<file path="src/rtl/axi_ram_pkg.sv">
// Shared response codes and FSM state types for the AXI4-Lite RAM front-end.
package axi_ram_pkg;

  localparam logic [1:0] RESP_OKAY   = 2'b00;
  localparam logic [1:0] RESP_SLVERR = 2'b10;

  typedef enum logic [2:0] {
    W_IDLE, W_HAVE_AW, W_HAVE_W, W_ISSUE, W_RESP
  } wstate_e;

  typedef enum logic [1:0] {
    R_IDLE, R_ISSUE, R_WAIT, R_RESP
  } rstate_e;

endpackage

</file>
<file path="src/rtl/axi_lite_ram_ctrl.sv">
// AXI4-Lite slave that turns byte-addressed reads/writes into single-cycle Simple_RAM accesses.
// Define AXI_RAM_ERR_RESP_EN to answer out-of-range accesses with SLVERR instead of OKAY.
module axi_lite_ram_ctrl
  import axi_ram_pkg::*;
#(
  parameter int NUM_SLOTS        = 5,
  parameter int DATA_WIDTH_BYTES = 4,
  parameter int AXI_ADDR_WIDTH   = 32,
  localparam int DATA_WIDTH_BITS = 8 * DATA_WIDTH_BYTES,
  localparam int ADDR_WIDTH_BITS = $clog2(NUM_SLOTS),
  localparam int BYTE_OFS        = $clog2(DATA_WIDTH_BYTES)
) (
  input  logic                        clk,
  input  logic                        rst_n,
  input  logic [AXI_ADDR_WIDTH-1:0]   s_axi_awaddr,
  input  logic                        s_axi_awvalid,
  output logic                        s_axi_awready,
  input  logic [DATA_WIDTH_BITS-1:0]  s_axi_wdata,
  input  logic [DATA_WIDTH_BYTES-1:0] s_axi_wstrb,
  input  logic                        s_axi_wvalid,
  output logic                        s_axi_wready,
  output logic [1:0]                  s_axi_bresp,
  output logic                        s_axi_bvalid,
  input  logic                        s_axi_bready,
  input  logic [AXI_ADDR_WIDTH-1:0]   s_axi_araddr,
  input  logic                        s_axi_arvalid,
  output logic                        s_axi_arready,
  output logic [DATA_WIDTH_BITS-1:0]  s_axi_rdata,
  output logic [1:0]                  s_axi_rresp,
  output logic                        s_axi_rvalid,
  input  logic                        s_axi_rready,
  output logic                        ram_w_en,
  output logic [ADDR_WIDTH_BITS-1:0]  ram_w_addr,
  output logic [DATA_WIDTH_BITS-1:0]  ram_w_data,
  output logic [DATA_WIDTH_BYTES-1:0] ram_w_strb,
  output logic                        ram_r_en,
  output logic [ADDR_WIDTH_BITS-1:0]  ram_r_addr,
  input  logic [DATA_WIDTH_BITS-1:0]  ram_r_data
);

`ifdef AXI_RAM_ERR_RESP_EN
  localparam logic [1:0] OOR_RESP = RESP_SLVERR;
`else
  localparam logic [1:0] OOR_RESP = RESP_OKAY;
`endif

  function automatic logic in_rng(input logic [AXI_ADDR_WIDTH-1:0] a);
    return (a >> BYTE_OFS) < AXI_ADDR_WIDTH'(NUM_SLOTS);
  endfunction

  function automatic logic [ADDR_WIDTH_BITS-1:0] idx_of(input logic [AXI_ADDR_WIDTH-1:0] a);
    return ADDR_WIDTH_BITS'(a >> BYTE_OFS);
  endfunction

  // ---------------- write path ----------------
  wstate_e                     wstate_q;
  logic                        awready_q, wready_q, bvalid_q, wr_oor_q;
  logic [1:0]                  bresp_q;
  logic [AXI_ADDR_WIDTH-1:0]   awaddr_q, waddr_d;
  logic [DATA_WIDTH_BITS-1:0]  wdata_q, wdata_d;
  logic [DATA_WIDTH_BYTES-1:0] wstrb_q, wstrb_d;
  logic                        ram_w_en_q;
  logic [ADDR_WIDTH_BITS-1:0]  ram_w_addr_q;
  logic [DATA_WIDTH_BITS-1:0]  ram_w_data_q;
  logic [DATA_WIDTH_BYTES-1:0] ram_w_strb_q;
  logic                        aw_hs, w_hs, go_issue;

  assign aw_hs = s_axi_awvalid & awready_q;
  assign w_hs  = s_axi_wvalid  & wready_q;

  // The RAM port is loaded on the edge that completes the pair, so the
  // half arriving on that edge is taken straight from the bus.
  always_comb begin
    waddr_d  = aw_hs ? s_axi_awaddr : awaddr_q;
    wdata_d  = w_hs  ? s_axi_wdata  : wdata_q;
    wstrb_d  = w_hs  ? s_axi_wstrb  : wstrb_q;
    go_issue = 1'b0;
    case (wstate_q)
      W_IDLE:    go_issue = aw_hs & w_hs;
      W_HAVE_AW: go_issue = w_hs;
      W_HAVE_W:  go_issue = aw_hs;
      default:   go_issue = 1'b0;
    endcase
  end

  always_ff @(posedge clk or negedge rst_n) begin
    if (!rst_n) begin
      wstate_q     <= W_IDLE;
      awready_q    <= 1'b0;
      wready_q     <= 1'b0;
      bvalid_q     <= 1'b0;
      bresp_q      <= RESP_OKAY;
      wr_oor_q     <= 1'b0;
      awaddr_q     <= '0;
      wdata_q      <= '0;
      wstrb_q      <= '0;
      ram_w_en_q   <= 1'b0;
      ram_w_addr_q <= '0;
      ram_w_data_q <= '0;
      ram_w_strb_q <= '0;
    end else begin
      ram_w_en_q <= 1'b0;
      if (aw_hs) awaddr_q <= s_axi_awaddr;
      if (w_hs) begin
        wdata_q <= s_axi_wdata;
        wstrb_q <= s_axi_wstrb;
      end
      if (go_issue) begin
        wr_oor_q <= ~in_rng(waddr_d);
        if (in_rng(waddr_d)) begin
          ram_w_en_q   <= 1'b1;
          ram_w_addr_q <= idx_of(waddr_d);
          ram_w_data_q <= wdata_d;
          ram_w_strb_q <= wstrb_d;
        end
      end
      case (wstate_q)
        W_IDLE: begin
          awready_q <= 1'b1;
          wready_q  <= 1'b1;
          if (go_issue) begin
            awready_q <= 1'b0;
            wready_q  <= 1'b0;
            wstate_q  <= W_ISSUE;
          end else if (aw_hs) begin
            awready_q <= 1'b0;
            wstate_q  <= W_HAVE_AW;
          end else if (w_hs) begin
            wready_q  <= 1'b0;
            wstate_q  <= W_HAVE_W;
          end
        end
        W_HAVE_AW: if (w_hs) begin
          wready_q <= 1'b0;
          wstate_q <= W_ISSUE;
        end
        W_HAVE_W: if (aw_hs) begin
          awready_q <= 1'b0;
          wstate_q  <= W_ISSUE;
        end
        W_ISSUE: begin
          bvalid_q <= 1'b1;
          bresp_q  <= wr_oor_q ? OOR_RESP : RESP_OKAY;
          wstate_q <= W_RESP;
        end
        W_RESP: if (s_axi_bready) begin
          bvalid_q  <= 1'b0;
          bresp_q   <= RESP_OKAY;
          awready_q <= 1'b1;
          wready_q  <= 1'b1;
          wstate_q  <= W_IDLE;
        end
        default: wstate_q <= W_IDLE;
      endcase
    end
  end

  // ---------------- read path ----------------
  rstate_e                    rstate_q;
  logic                       arready_q, rvalid_q, rd_oor_q, ram_r_en_q;
  logic [1:0]                 rresp_q;
  logic [DATA_WIDTH_BITS-1:0] rdata_q;
  logic [ADDR_WIDTH_BITS-1:0] ram_r_addr_q;
  logic                       ar_hs;

  assign ar_hs = s_axi_arvalid & arready_q;

  always_ff @(posedge clk or negedge rst_n) begin
    if (!rst_n) begin
      rstate_q     <= R_IDLE;
      arready_q    <= 1'b0;
      rvalid_q     <= 1'b0;
      rresp_q      <= RESP_OKAY;
      rdata_q      <= '0;
      rd_oor_q     <= 1'b0;
      ram_r_en_q   <= 1'b0;
      ram_r_addr_q <= '0;
    end else begin
      ram_r_en_q <= 1'b0;
      case (rstate_q)
        R_IDLE: begin
          arready_q <= 1'b1;
          if (ar_hs) begin
            arready_q <= 1'b0;
            rd_oor_q  <= ~in_rng(s_axi_araddr);
            if (in_rng(s_axi_araddr)) begin
              ram_r_en_q   <= 1'b1;
              ram_r_addr_q <= idx_of(s_axi_araddr);
            end
            rstate_q <= R_ISSUE;
          end
        end
        R_ISSUE: rstate_q <= R_WAIT;
        R_WAIT: begin
          rdata_q  <= rd_oor_q ? '0 : ram_r_data;
          rresp_q  <= rd_oor_q ? OOR_RESP : RESP_OKAY;
          rvalid_q <= 1'b1;
          rstate_q <= R_RESP;
        end
        R_RESP: if (s_axi_rready) begin
          rvalid_q  <= 1'b0;
          rresp_q   <= RESP_OKAY;
          arready_q <= 1'b1;
          rstate_q  <= R_IDLE;
        end
        default: rstate_q <= R_IDLE;
      endcase
    end
  end

  assign s_axi_awready = awready_q;
  assign s_axi_wready  = wready_q;
  assign s_axi_bvalid  = bvalid_q;
  assign s_axi_bresp   = bresp_q;
  assign s_axi_arready = arready_q;
  assign s_axi_rvalid  = rvalid_q;
  assign s_axi_rresp   = rresp_q;
  assign s_axi_rdata   = rdata_q;
  assign ram_w_en      = ram_w_en_q;
  assign ram_w_addr    = ram_w_addr_q;
  assign ram_w_data    = ram_w_data_q;
  assign ram_w_strb    = ram_w_strb_q;
  assign ram_r_en      = ram_r_en_q;
  assign ram_r_addr    = ram_r_addr_q;

endmodule

</file>
<file path="config.mk">
export PLATFORM = asap7
export DESIGN_NAME = axi_lite_ram_ctrl
export DESIGN_NICKNAME = d
export VERILOG_FILES = /design/src/rtl/axi_ram_pkg.sv /design/src/rtl/axi_lite_ram_ctrl.sv
export SDC_FILE = /design/constraint.sdc
export NUM_CORES = 1
export LEC_CHECK = 0
export BUFFER_PORTS_ARGS = -buffer_cell BUFx2_ASAP7_75t_R
export CAP_MARGIN = 20
export CORE_ASPECT_RATIO = 0.75
export CORE_UTILIZATION = 50
export CORNER = TC
export DETAILED_ROUTE_END_ITERATION = 7
export HOLD_SLACK_MARGIN = 3.0
export MAX_ROUTING_LAYER = M5
export PLACE_DENSITY_LB_ADDON = 0.08
export SKIP_CTS_REPAIR_TIMING = 1
export SLEW_MARGIN = 20
export SYNTH_ARGS = -nofsm -noshare
export SYNTH_HDL_FRONTEND = slang
export SYNTH_SLANG_ARGS = --single-unit
</file>
<file path="constraint.sdc">
# times in ps, capacitances in fF
create_clock -name clk -period 730 [get_ports clk]
set_input_delay 146 -clock clk [delete_from_list [all_inputs] [get_ports clk]]
set_output_delay 146 -clock clk [all_outputs]
set_load 1 [all_outputs]
</file>
==> results by group, run 1 <==
Layout
  • Core Util, Final: 65.6%
  • Area grow syn2layout: 27.9%
  • Fin nets: 1124
  • Antenna cells: 0
  • Layout cell share with drive strength beyond 1: 36.8%
  • Fillers: 1088

Timing
  • TNS Setup: 0 ps
  • Fmax: 2270 MHz
  • Setup WS post-layout: 290 ps
  • Worst-margin pin slew: 267 ps
  • Final Cycle Share: 60.3%
  • Worst Skew: 5.71 ps
  • Endpoints failing setup: 0
  • Fin Hold WS: 58.4 ps
  • RSZ-0062 raised after global routing: false
  • Final hold vios: 0
  • Max-slew headroom: 16.6%
  • Slew Limit Fails: 0
  • Tmin final: 440 ps

Detailed routing
  • Drt wl/cell: 1.85 um
  • Routed wl M4: 256 um
  • Post-DRT Antenna Nets: 0
  • Via/cell ratio: 6.41
  • Top routing layer used: M5
  • Via count: 6962
  • M2 wire length: 786 um
  • Iter 0 DRT Violations: 152
  • Routed WL: 2.01 mm
  • DRC: 0
  • Number of detailed-route iterations in the first pass: 4
  • Routed length on M3: 851 um

Clock tree
  • Root Buffer: BUFx4
  • Clock slew at reported path FFs: 15 ps
  • CTS max path bufs: 2
  • Clock sink count: 153
  • CTS buffer count: 17
  • CTS tree: built
  • Clock latency on the worst-skew pair: 84 ps
  • # H-tree levels: 4

Place
  • Port buffer count: 215
  • Detailed placer's ending HPWL: 1.44 mm
  • Setup slack at placement: 216 ps
  • Routability Congestion: 0.639

Synth
  • Synth top area share: 59.0%
  • Post-synth cell types: 31
  • Yosys warns: 1
  • Area contributors post-synth: DFFASRHQNx1 (59%), OA21x2 (11%), AO21x1 (7.0%)
  • Cells after Synth: 631
  • Post-synth ARST share: 100%
  • Post-synth top flop: DFFASRHQNx1
  • Synth area leader: DFFASRHQNx1
  • Sequential fraction of the synthesis area: 59.0%
  • Flops & latches, synth: 153
  • Syn Std Cell Area: 98.3 um2
  • Synthesized area per cell: 0.156 um2

Die
  • IO Count: 224
  • Die area: 257 um2
  • Chip width: 18.2 um
  • Die Ht: 14.1 um
  • Placeable Area: 192 um2
  • Initial Utilization: 51.3%
  • Site Rows: 44

Worst setup path
  • Max incr delay on CP: 56 ps
  • Worst setup EP type: flip-flop
  • Slowest cell on the critical path: AO221x1
  • CP startpoint kind: input port
  • Arrival @ worst endpoint: 499 ps
  • Critical Path Fanout Max: 75
  • CP Class: in2reg
  • Crit path buffers/inverters: 4
  • Cell family with most CP delay: buffers and inverters
  • Worst Path Required: 789 ps
  • Worst path cell trace: BUFx2 > NAND2x1 > BUFx6f > AO221x1 > AOI211x1 > BUFx3 > NAND2x1 > BUFx3 > OA21x2

Job
  • Max-Cap Viols: 0

Power
  • VDD IR-drop max: 2.95 mV
  • Pleak: 0.0902 uW
  • Pwr dens: 7030 mW/mm2

Min path
  • HP Class: reg2reg

Global routing
  • GR Util All Layers: 12.6%
  • First-pass GRT wire length: 3.16 mm
  • Largest net degree at the start of global routing: 80
  • Number of global-route vias before repair: 6567
  • GRT Residual Overflow: 0

Outcome
  • Outcome: finished, final reports clean
==> where the power goes <==
part | switching (uW) | internal, uW
clock | 101 | 117
combinational | 142 | 137
sequential | 52.9 | 334
==> cells in the final DEF, fill, tap and decap left out, drive strengths merged <==
cell type	Yosys	routed
AND4	7	7
NOR2	10	10
DFFASRHQN	153	153
TIEHI	1	153
AND2	4	4
TIELO	1	4
OAI21	2	2
OR5	2	2
AO22	1	1
AO221	1	1
NAND2	71	71
NAND3	1	1
AO32	3	3
OR3	1	1
NOR3	1	1
BUF	41	242
AOI21	4	4
AO21	79	79
OR4	13	13
AND3	33	33
OR2	1	1
OA21	105	105
INV	89	100
OA211	1	1
OA22	2	2
AOI211	2	2
AND5	2	2
==> synth_stat cells (3+ instances only) <==
library cell	number
AOI21x1	4
BUFx3	5
OR4x1	13
BUFx2	32
AO32x1	3
AO21x1	79
AND2x2	4
DFFASRHQNx1	153
NAND2x1	71
AND3x1	33
INVx1	88
OA21x2	105
AND4x1	7
NOR2x1	10
==> state kept, by name, indices dropped and copies added, names as in the netlist <==
signal / flops
wdata_q: 32
ram_w_en: 1
s_axi_bvalid: 1
ram_r_addr: 3
s_axi_rvalid: 1
s_axi_rdata: 32
ram_w_data: 32
ram_w_strb: 4
ram_r_en: 1
wstrb_q: 4
rd_oor_q: 1
s_axi_wready: 1
awaddr_q: 30
rstate_q: 2
ram_w_addr: 3
wstate_q: 3
s_axi_awready: 1
s_axi_arready: 1
==> area by class of cell <==
cell class,count,area (um2),area share [%]
clock buffers,21,3.89,3.09
clock inverters,11,1.09,0.869
repair buffers,221,16.4,13.0
well taps,88,2.57,2.04
tie cells,157,6.87,5.46
inverters,89,3.92,3.12
multi-input cells,346,33.0,26.3
flip-flops and latches,153,58.0,46.1
==> metal layers <==
metal  global-route usage (%)  up-vias
M2                       23.0     3752
M6                          -        0
M5                       3.75        0
M4                       4.92      117
M1                          -     2625
M3                       16.8      468
M7                          -        -
==> kinds of logic (layout without fill, tap and decap cells) <==
logic type	after synthesis	count (layout)	synth area share [%]
AO/OA/AOI/OAI	200	200	20.0
flip-flops	153	153	59.0
buffers and inverters	130	342	7.34
AND/OR/NAND/NOR	146	146	13.6
other	2	157	0.0890
==> per-stage QoR <==
step                      std cells  area, um2  total power (uW)
after floorplan                 786        105               604
after CTS                      1086        126               888
after detailed placement       1054        121               670
after global routing           1086        126               914
after global placement         1054        121               667
final                          1086        126               884
==> worst paths after layout <==
check                              startpoint              end  slack [ps]  cells after the start
worst max-delay path             s_axi_wvalid   ram_w_data[13]         290                      9
worst min-delay path            s_axi_arready    s_axi_arready          58                      1
worst max register to register  s_axi_awready   ram_w_data[13]         291                      8
worst min register to register  s_axi_arready    s_axi_arready          58                      1
max in group asynchronous               rst_n   ram_w_data[10]         445                      2
min in group asynchronous               rst_n  s_axi_rdata[17]          72                      1
No activity file was read; power rests on OpenSTA's default activity.
==> inputs of run 2 (changes only) <==
CORE_UTILIZATION = 48   (was 50)
clock period = 350 ps   (was 730 ps; I/O delays follow)
==> run 2 against run 1 <==
Critical path depth fell by 1. Sequential power rose by 100%. Setup slack got worse by 270 ps.
==> results by group, run 2 (same netlist as run 1, synthesis figures left out) <==
Die
  • Chip width: 18.5 um (was 18.2 um)
  • Placeable Area: 200 um2 (was 192 um2)
  • IO Count: 224 (unchanged)
  • Site Rows: 45 (was 44)
  • Initial Utilization: 49.1% (was 51.3%)
  • Die Ht: 14.4 um (was 14.1 um)
  • Die area: 267 um2 (was 257 um2)

Detailed routing
  • Iter 0 DRT Violations: 138 (was 152)
  • Post-DRT Antenna Nets: 0 (unchanged)
  • Number of detailed-route iterations in the first pass: 4 (unchanged)
  • DRC: 0 (unchanged)
  • Drt wl/cell: 1.86 um (was 1.85 um)
  • Via/cell ratio: 6.43 (was 6.41)
  • Via count: 7102 (was 6962)
  • Routed WL: 2.06 mm (was 2.01 mm)

Timing
  • TNS Setup: 0 ps (unchanged)
  • Fmax: 2990 MHz
  • Final hold vios: 0 (unchanged)
  • Endpoints failing setup: 0 (unchanged)
  • Worst-margin pin slew: 264 ps (was 267 ps)
  • Max-slew headroom: 17.6% (was 16.6%)
  • Slew Limit Fails: 0 (unchanged)
  • Final Cycle Share: 95.4%
  • Tmin final: 334 ps
  • RSZ-0062 raised after global routing: false (unchanged)
  • Worst Skew: 5.78 ps (was 5.71 ps)

Job
  • Max-Cap Viols: 0 (unchanged)

Min path
  • HP Class: in2reg (was reg2reg)

Global routing
  • Largest net degree at the start of global routing: 109 (was 80)
  • First-pass GRT wire length: 3.27 mm (was 3.16 mm)
  • M3 GRT Util: 16.5% (was 16.8%)
  • Number of global-route vias before repair: 6785 (was 6567)
  • GR Util All Layers: 12.3% (was 12.6%)
  • Grt M4 use: 4.94% (was 4.92%)
  • M2 usage: 22.3% (was 23.0%)
  • GRT Residual Overflow: 0 (unchanged)
  • Top Usage Layer GRT: M2 (unchanged)

Worst setup path
  • Slowest cell on the critical path: DFFASRHQNx1 (was AO221x1)
  • Arrival @ worst endpoint: 399 ps (was 499 ps)
  • CP Class: reg2reg (was in2reg)
  • Max incr delay on CP: 73 ps (was 56 ps)
  • Worst Path Required: 415 ps (was 789 ps)
  • Worst setup EP type: flip-flop (unchanged)
  • Most frequent CP cell: BUFx6f
  • CP startpoint kind: flip-flop (was input port)
  • R2r setup slk: 16 ps (was 291 ps)
  • Critical Path Fanout Max: 39 (was 75)
  • Worst path cell trace: INVx3 > NAND2x1 > BUFx6f > OR3x1 > AOI211x1 > BUFx6f > AO21x1 > OA21x2 (was BUFx2 > NAND2x1 > BUFx6f > AO221x1 > AOI211x1 > BUFx3 > NAND2x1 > BUFx3 > OA21x2)

Power
  • VDD IR-drop max: 5.19 mV (was 2.95 mV)
  • Pleak: 0.0926 uW (was 0.0902 uW)
  • Pwr dens: 14400 mW/mm2 (was 7030 mW/mm2)
  • Tot Pwr: 1840 uW (was 884 uW)

Clock tree
  • Clock slew at reported path FFs: 17 ps (was 15 ps)
  • Root Buffer: BUFx4 (unchanged)
  • Clock sink count: 153 (unchanged)
  • CTS max path bufs: 2 (unchanged)
  • CTS buffer count: 17 (unchanged)
  • CTS tree: built (unchanged)
  • # H-tree levels: 4 (unchanged)
  • Clock latency on the worst-skew pair: 85 ps (was 84 ps)

Place
  • Port buffer count: 215 (unchanged)
  • Detailed placer's ending HPWL: 1.51 mm (was 1.44 mm)
  • Routability Congestion: 0.621 (was 0.639)

Layout
  • Layout cell share with drive strength beyond 1: 37.8% (was 36.8%)
  • Most common cell after layout, fill and taps aside: BUFx2 (unchanged)
  • Fin nets: 1141 (was 1124)
  • Commonest cells after routing, fill and taps aside: BUFx2 (220), DFFASRHQNx1 (153), TIEHIx1 (153) (was BUFx2 (216), DFFASRHQNx1 (153), TIEHIx1 (153))
  • Area grow syn2layout: 29.6% (was 27.9%)
  • Multi-input gate area: 33.0 um2 (unchanged)
  • Fillers: 1172 (was 1088)
  • Sequential Area: 58.0 um2 (unchanged)
  • Antenna cells: 0 (unchanged)

Outcome
  • Outcome: finished, final reports clean (unchanged)
==> run 2: path summary, 6_finish.rpt <==
| path | from | endpoint | depth (start not counted) |
|---|---|---|---|
| min in group asynchronous | rst_n | s_axi_rdata[17] | 3 |
| setup / recovery | s_axi_awready | ram_w_data[14] | 8 |
| setup reg to reg | s_axi_awready | ram_w_data[14] | 8 |
| hold / removal | s_axi_awaddr[8] | awaddr_q[8] | 2 |
| hold reg to reg | s_axi_arready | s_axi_arready | 1 |
| max in group asynchronous | rst_n | ram_w_strb[1] | 3 |
==> run 2: where the power goes <==
| part | internal (uW) | switching [uW] | total, uW | leakage (uW) |
|---|---|---|---|---|
| Sequential | 696 | 91.8 | 788 | 0.0254 |
| Clock | 231 | 211 | 442 | 0.00674 |
| Combinational | 297 | 315 | 612 | 0.0605 |
==> run 2: cell type report <==
cell class,count,share of cell area [%]
clock inverters,12,1.08
flip-flops and latches,153,45.5
repair buffers,238,14.2
well taps,90,2.06
multi-input cells,346,25.9
tie cells,157,5.39
clock buffers,19,2.84
inverters,89,3.08
==> run 2: critical path: cells and delay by family (launching register included) <==
family | cells | cell delay [ps]
compound gates | 3 | 78
simple gates | 2 | 61
buf+inv | 3 | 89
flops | 1 | 73
==> run 2: per-layer routing <==
metal,vias to the layer above,wire length [um]
M1,2658,-
M2,3834,787
M3,484,893
M4,126,266
M5,0,108
M6,0,0
M7,-,0
==> run 2: metrics by stage <==
stage          util, %  area, um2  cells  setup slack, ps  hold WS (ps)
4_1_cts           63.5        127   1099             21.2         -19.1
2_1_floorplan        -        105    786             59.3          48.8
3_5_place_dp      61.0        122   1068             19.4          59.4
3_3_place_gp      61.0        122   1068             21.3          58.6
6_report          63.7        127   1104             16.1          8.79
5_1_grt           63.7        127   1104             6.78          3.02
==> inputs of run 3 (changes only) <==
CORE_ASPECT_RATIO = 0.9   (was 0.75)
==> run 3 against run 2 <==
Critical endpoint is now ram_w_data[20]. Clock skew is 0.22 ps higher. Critical path depth unchanged. Critical path type unchanged. Sequential power rose by 1%. Clock power rose by 8.1%. Die area down 0.19%.
==> results by group, run 3 (same netlist as run 1, synthesis figures left out) <==
Place
  • Routability Congestion: 0.593 (was 0.621)
  • Area after DPL: 122 um2 (about the same)
  • Detailed placer's ending HPWL: 1.45 mm (was 1.51 mm)
  • Setup slack at placement: 21.1 ps (was 19.4 ps)
  • Port buffer count: 215 (unchanged)

Layout
  • Sequential Area: 58.0 um2 (unchanged)
  • Most common cell after layout, fill and taps aside: BUFx2 (unchanged)
  • Fillers: 1071 (was 1172)
  • Antenna cells: 0 (unchanged)
  • Layout cell share with drive strength beyond 1: 38.0% (was 37.8%)
  • Multi-input gate area: 33.0 um2 (unchanged)
  • Commonest cells after routing, fill and taps aside: BUFx2 (226), DFFASRHQNx1 (153), TIEHIx1 (153) (was BUFx2 (220), DFFASRHQNx1 (153), TIEHIx1 (153))
  • Fin nets: 1143 (was 1141)
  • Design Area, Final: 129 um2 (was 127 um2)
  • Area grow syn2layout: 30.8% (was 29.6%)

Global routing
  • GR Util All Layers: 12.2% (was 12.3%)
  • Number of global-route vias before repair: 6595 (was 6785)
  • Largest net degree at the start of global routing: 75 (was 109)
  • GRT Residual Overflow: 0 (unchanged)
  • First-pass GRT wire length: 3.19 mm (was 3.27 mm)

Worst setup path
  • R2r setup slk: 17 ps (was 16 ps)
  • CP startpoint kind: flip-flop (unchanged)
  • Arrival @ worst endpoint: 398 ps (was 399 ps)
  • Worst setup EP type: flip-flop (unchanged)
  • Crit path from: s_axi_awready (unchanged)
  • Critical Path Fanout Max: 39 (unchanged)
  • CP Class: reg2reg (unchanged)
  • Reg2Reg Launch Point: s_axi_awready (unchanged)
  • Worst Path Required: 414 ps (was 415 ps)

Clock tree
  • Root Buffer: BUFx4 (unchanged)
  • CTS tree: built (unchanged)
  • Clock sink count: 153 (unchanged)
  • Clock latency on the worst-skew pair: 85 ps (about the same)
  • CTS buffer count: 17 (unchanged)
  • Clock slew at reported path FFs: 16 ps (was 17 ps)
  • # H-tree levels: 4 (unchanged)
  • CTS max path bufs: 2 (unchanged)

Min path
  • HP Class: in2async (was in2reg)

Timing
  • Final Cycle Share: 95.2% (was 95.4%)
  • Setup WS post-layout: 16.7 ps (was 16.1 ps)
  • Final hold vios: 0 (unchanged)
  • Worst-margin pin slew: 151 ps (was 264 ps)
  • Tmin final: 333 ps (was 334 ps)
  • Endpoints failing setup: 0 (unchanged)
  • Max-slew headroom: 52.8% (was 17.6%)
  • TNS Setup: 0 ps (unchanged)
  • Slew Limit Fails: 0 (unchanged)
  • RSZ-0062 raised after global routing: false (unchanged)
  • Fin Hold WS: 7.54 ps (was 8.79 ps)
  • Fmax: 3000 MHz (was 2990 MHz)
  • Worst Skew: 6.01 ps (was 5.78 ps)

Power
  • Pwr dens: 14600 mW/mm2 (was 14400 mW/mm2)
  • VDD IR-drop max: 6.25 mV (was 5.19 mV)
  • Gate power share: 32.0% (was 33.2%)
  • Pint: 1260 uW (was 1220 uW)
  • Switch Pwr: 617 uW (was 618 uW)
  • Power share of the sequential group: 42.5% (was 42.8%)
  • Clock share of power: 25.5% (was 24.0%)
  • Pleak: 0.0932 uW (was 0.0926 uW)
  • Sw Share: 32.9% (was 33.5%)

Detailed routing
  • Routed WL: 2.02 mm (was 2.06 mm)
  • Routed wl M4: 230 um (was 266 um)
  • Via count: 7013 (was 7102)
  • Post-DRT Antenna Nets: 0 (unchanged)
  • Number of detailed-route iterations in the first pass: 4 (unchanged)
  • Routed length on M3: 904 um (was 893 um)
  • Via/cell ratio: 6.29 (was 6.43)
  • Iter 0 DRT Violations: 161 (was 138)
  • Drt wl/cell: 1.81 um (was 1.86 um)
  • DRC: 0 (unchanged)
  • M2 wire length: 746 um (was 787 um)

Outcome
  • Outcome: finished, final reports clean (unchanged)

Die
  • Die Ht: 15.6 um (was 14.4 um)
  • Chip width: 17.1 um (was 18.5 um)
  • Die area: 266 um2 (was 267 um2)
  • IO Count: 224 (unchanged)
  • Placeable Area: 199 um2 (was 200 um2)
  • Initial Utilization: 49.5% (was 49.1%)
  • Site Rows: 49 (was 45)

Job
  • Max-Cap Viols: 0 (unchanged)
==> run 3: cell count changes in the layout (fill, tap and decap cells not counted) <==
cell and delta:
CKINVDCx5p33 +2, BUFx3 -8, BUFx6f +4, CKINVDCx6p67 -1, INVx3 -1, BUFx2 +6, BUFx8 +3, INVx6 -1
INVx4 -2, INVx5 +1
==> run 3: worst max-delay path: stages (launching register included) <==
cell         delay [ps]
DFFASRHQNx1          72
INVx3                15
NAND2x1              26
BUFx6f               35
OR3x1                33
AOI211x1             27
BUFx6f               38
AO21x1               30
OA21x2               22
==> run 3: cell type report <==
cell class / instances / area share (%)
Tie cell: 157 / 5.34
Multi-Input combinational cell: 346 / 25.7
Tap cell: 98 / 2.22
Clock buffer: 22 / 3.32
Inverter: 89 / 3.05
Clock inverter: 10 / 1.09
Sequential cell: 153 / 45.1
Timing Repair Buffer: 240 / 14.2
==> run 3: worst paths after layout <==
path	to	depth (start not counted)
worst max register to register	ram_w_data[20]	8
worst min register to register	s_axi_arready	1
worst max-delay path	ram_w_data[20]	8
worst min-delay path	s_axi_rdata[27]	2
max in group asynchronous	ram_w_data[1]	3
min in group clk	awaddr_q[12]	2
==> run 3: power by group through the flow <==
stage / sequential [uW] / clock [uW] / combinational, uW
2_1_floorplan: 791 / 0 / 468
3_3_place_gp: 808 / 0 / 597
3_5_place_dp: 810 / 0 / 599
4_1_cts: 800 / 483 / 601
5_1_grt: 809 / 500 / 636
6_report: 799 / 478 / 601
==> run 3: stage by stage <==
| stage | power, uW | utilization, % | cells |
|---|---|---|---|
| floorplan | 1260 | - | 786 |
| global placement | 1400 | 61.5 | 1071 |
| detailed placement | 1410 | 61.5 | 1071 |
| CTS | 1880 | 64.3 | 1103 |
| global route | 1950 | 64.7 | 1115 |
| finish | 1880 | 64.7 | 1115 |
==> run 3: routing by layer <==
metal	vias up	share of wire (%)	GRT usage [%]
M2	3776	37	21.1
M7	-	0	-
M5	0	6.6	4.26
M1	2663	-	-
M3	446	45	16.9
M6	0	0	-
M4	128	11	4.34
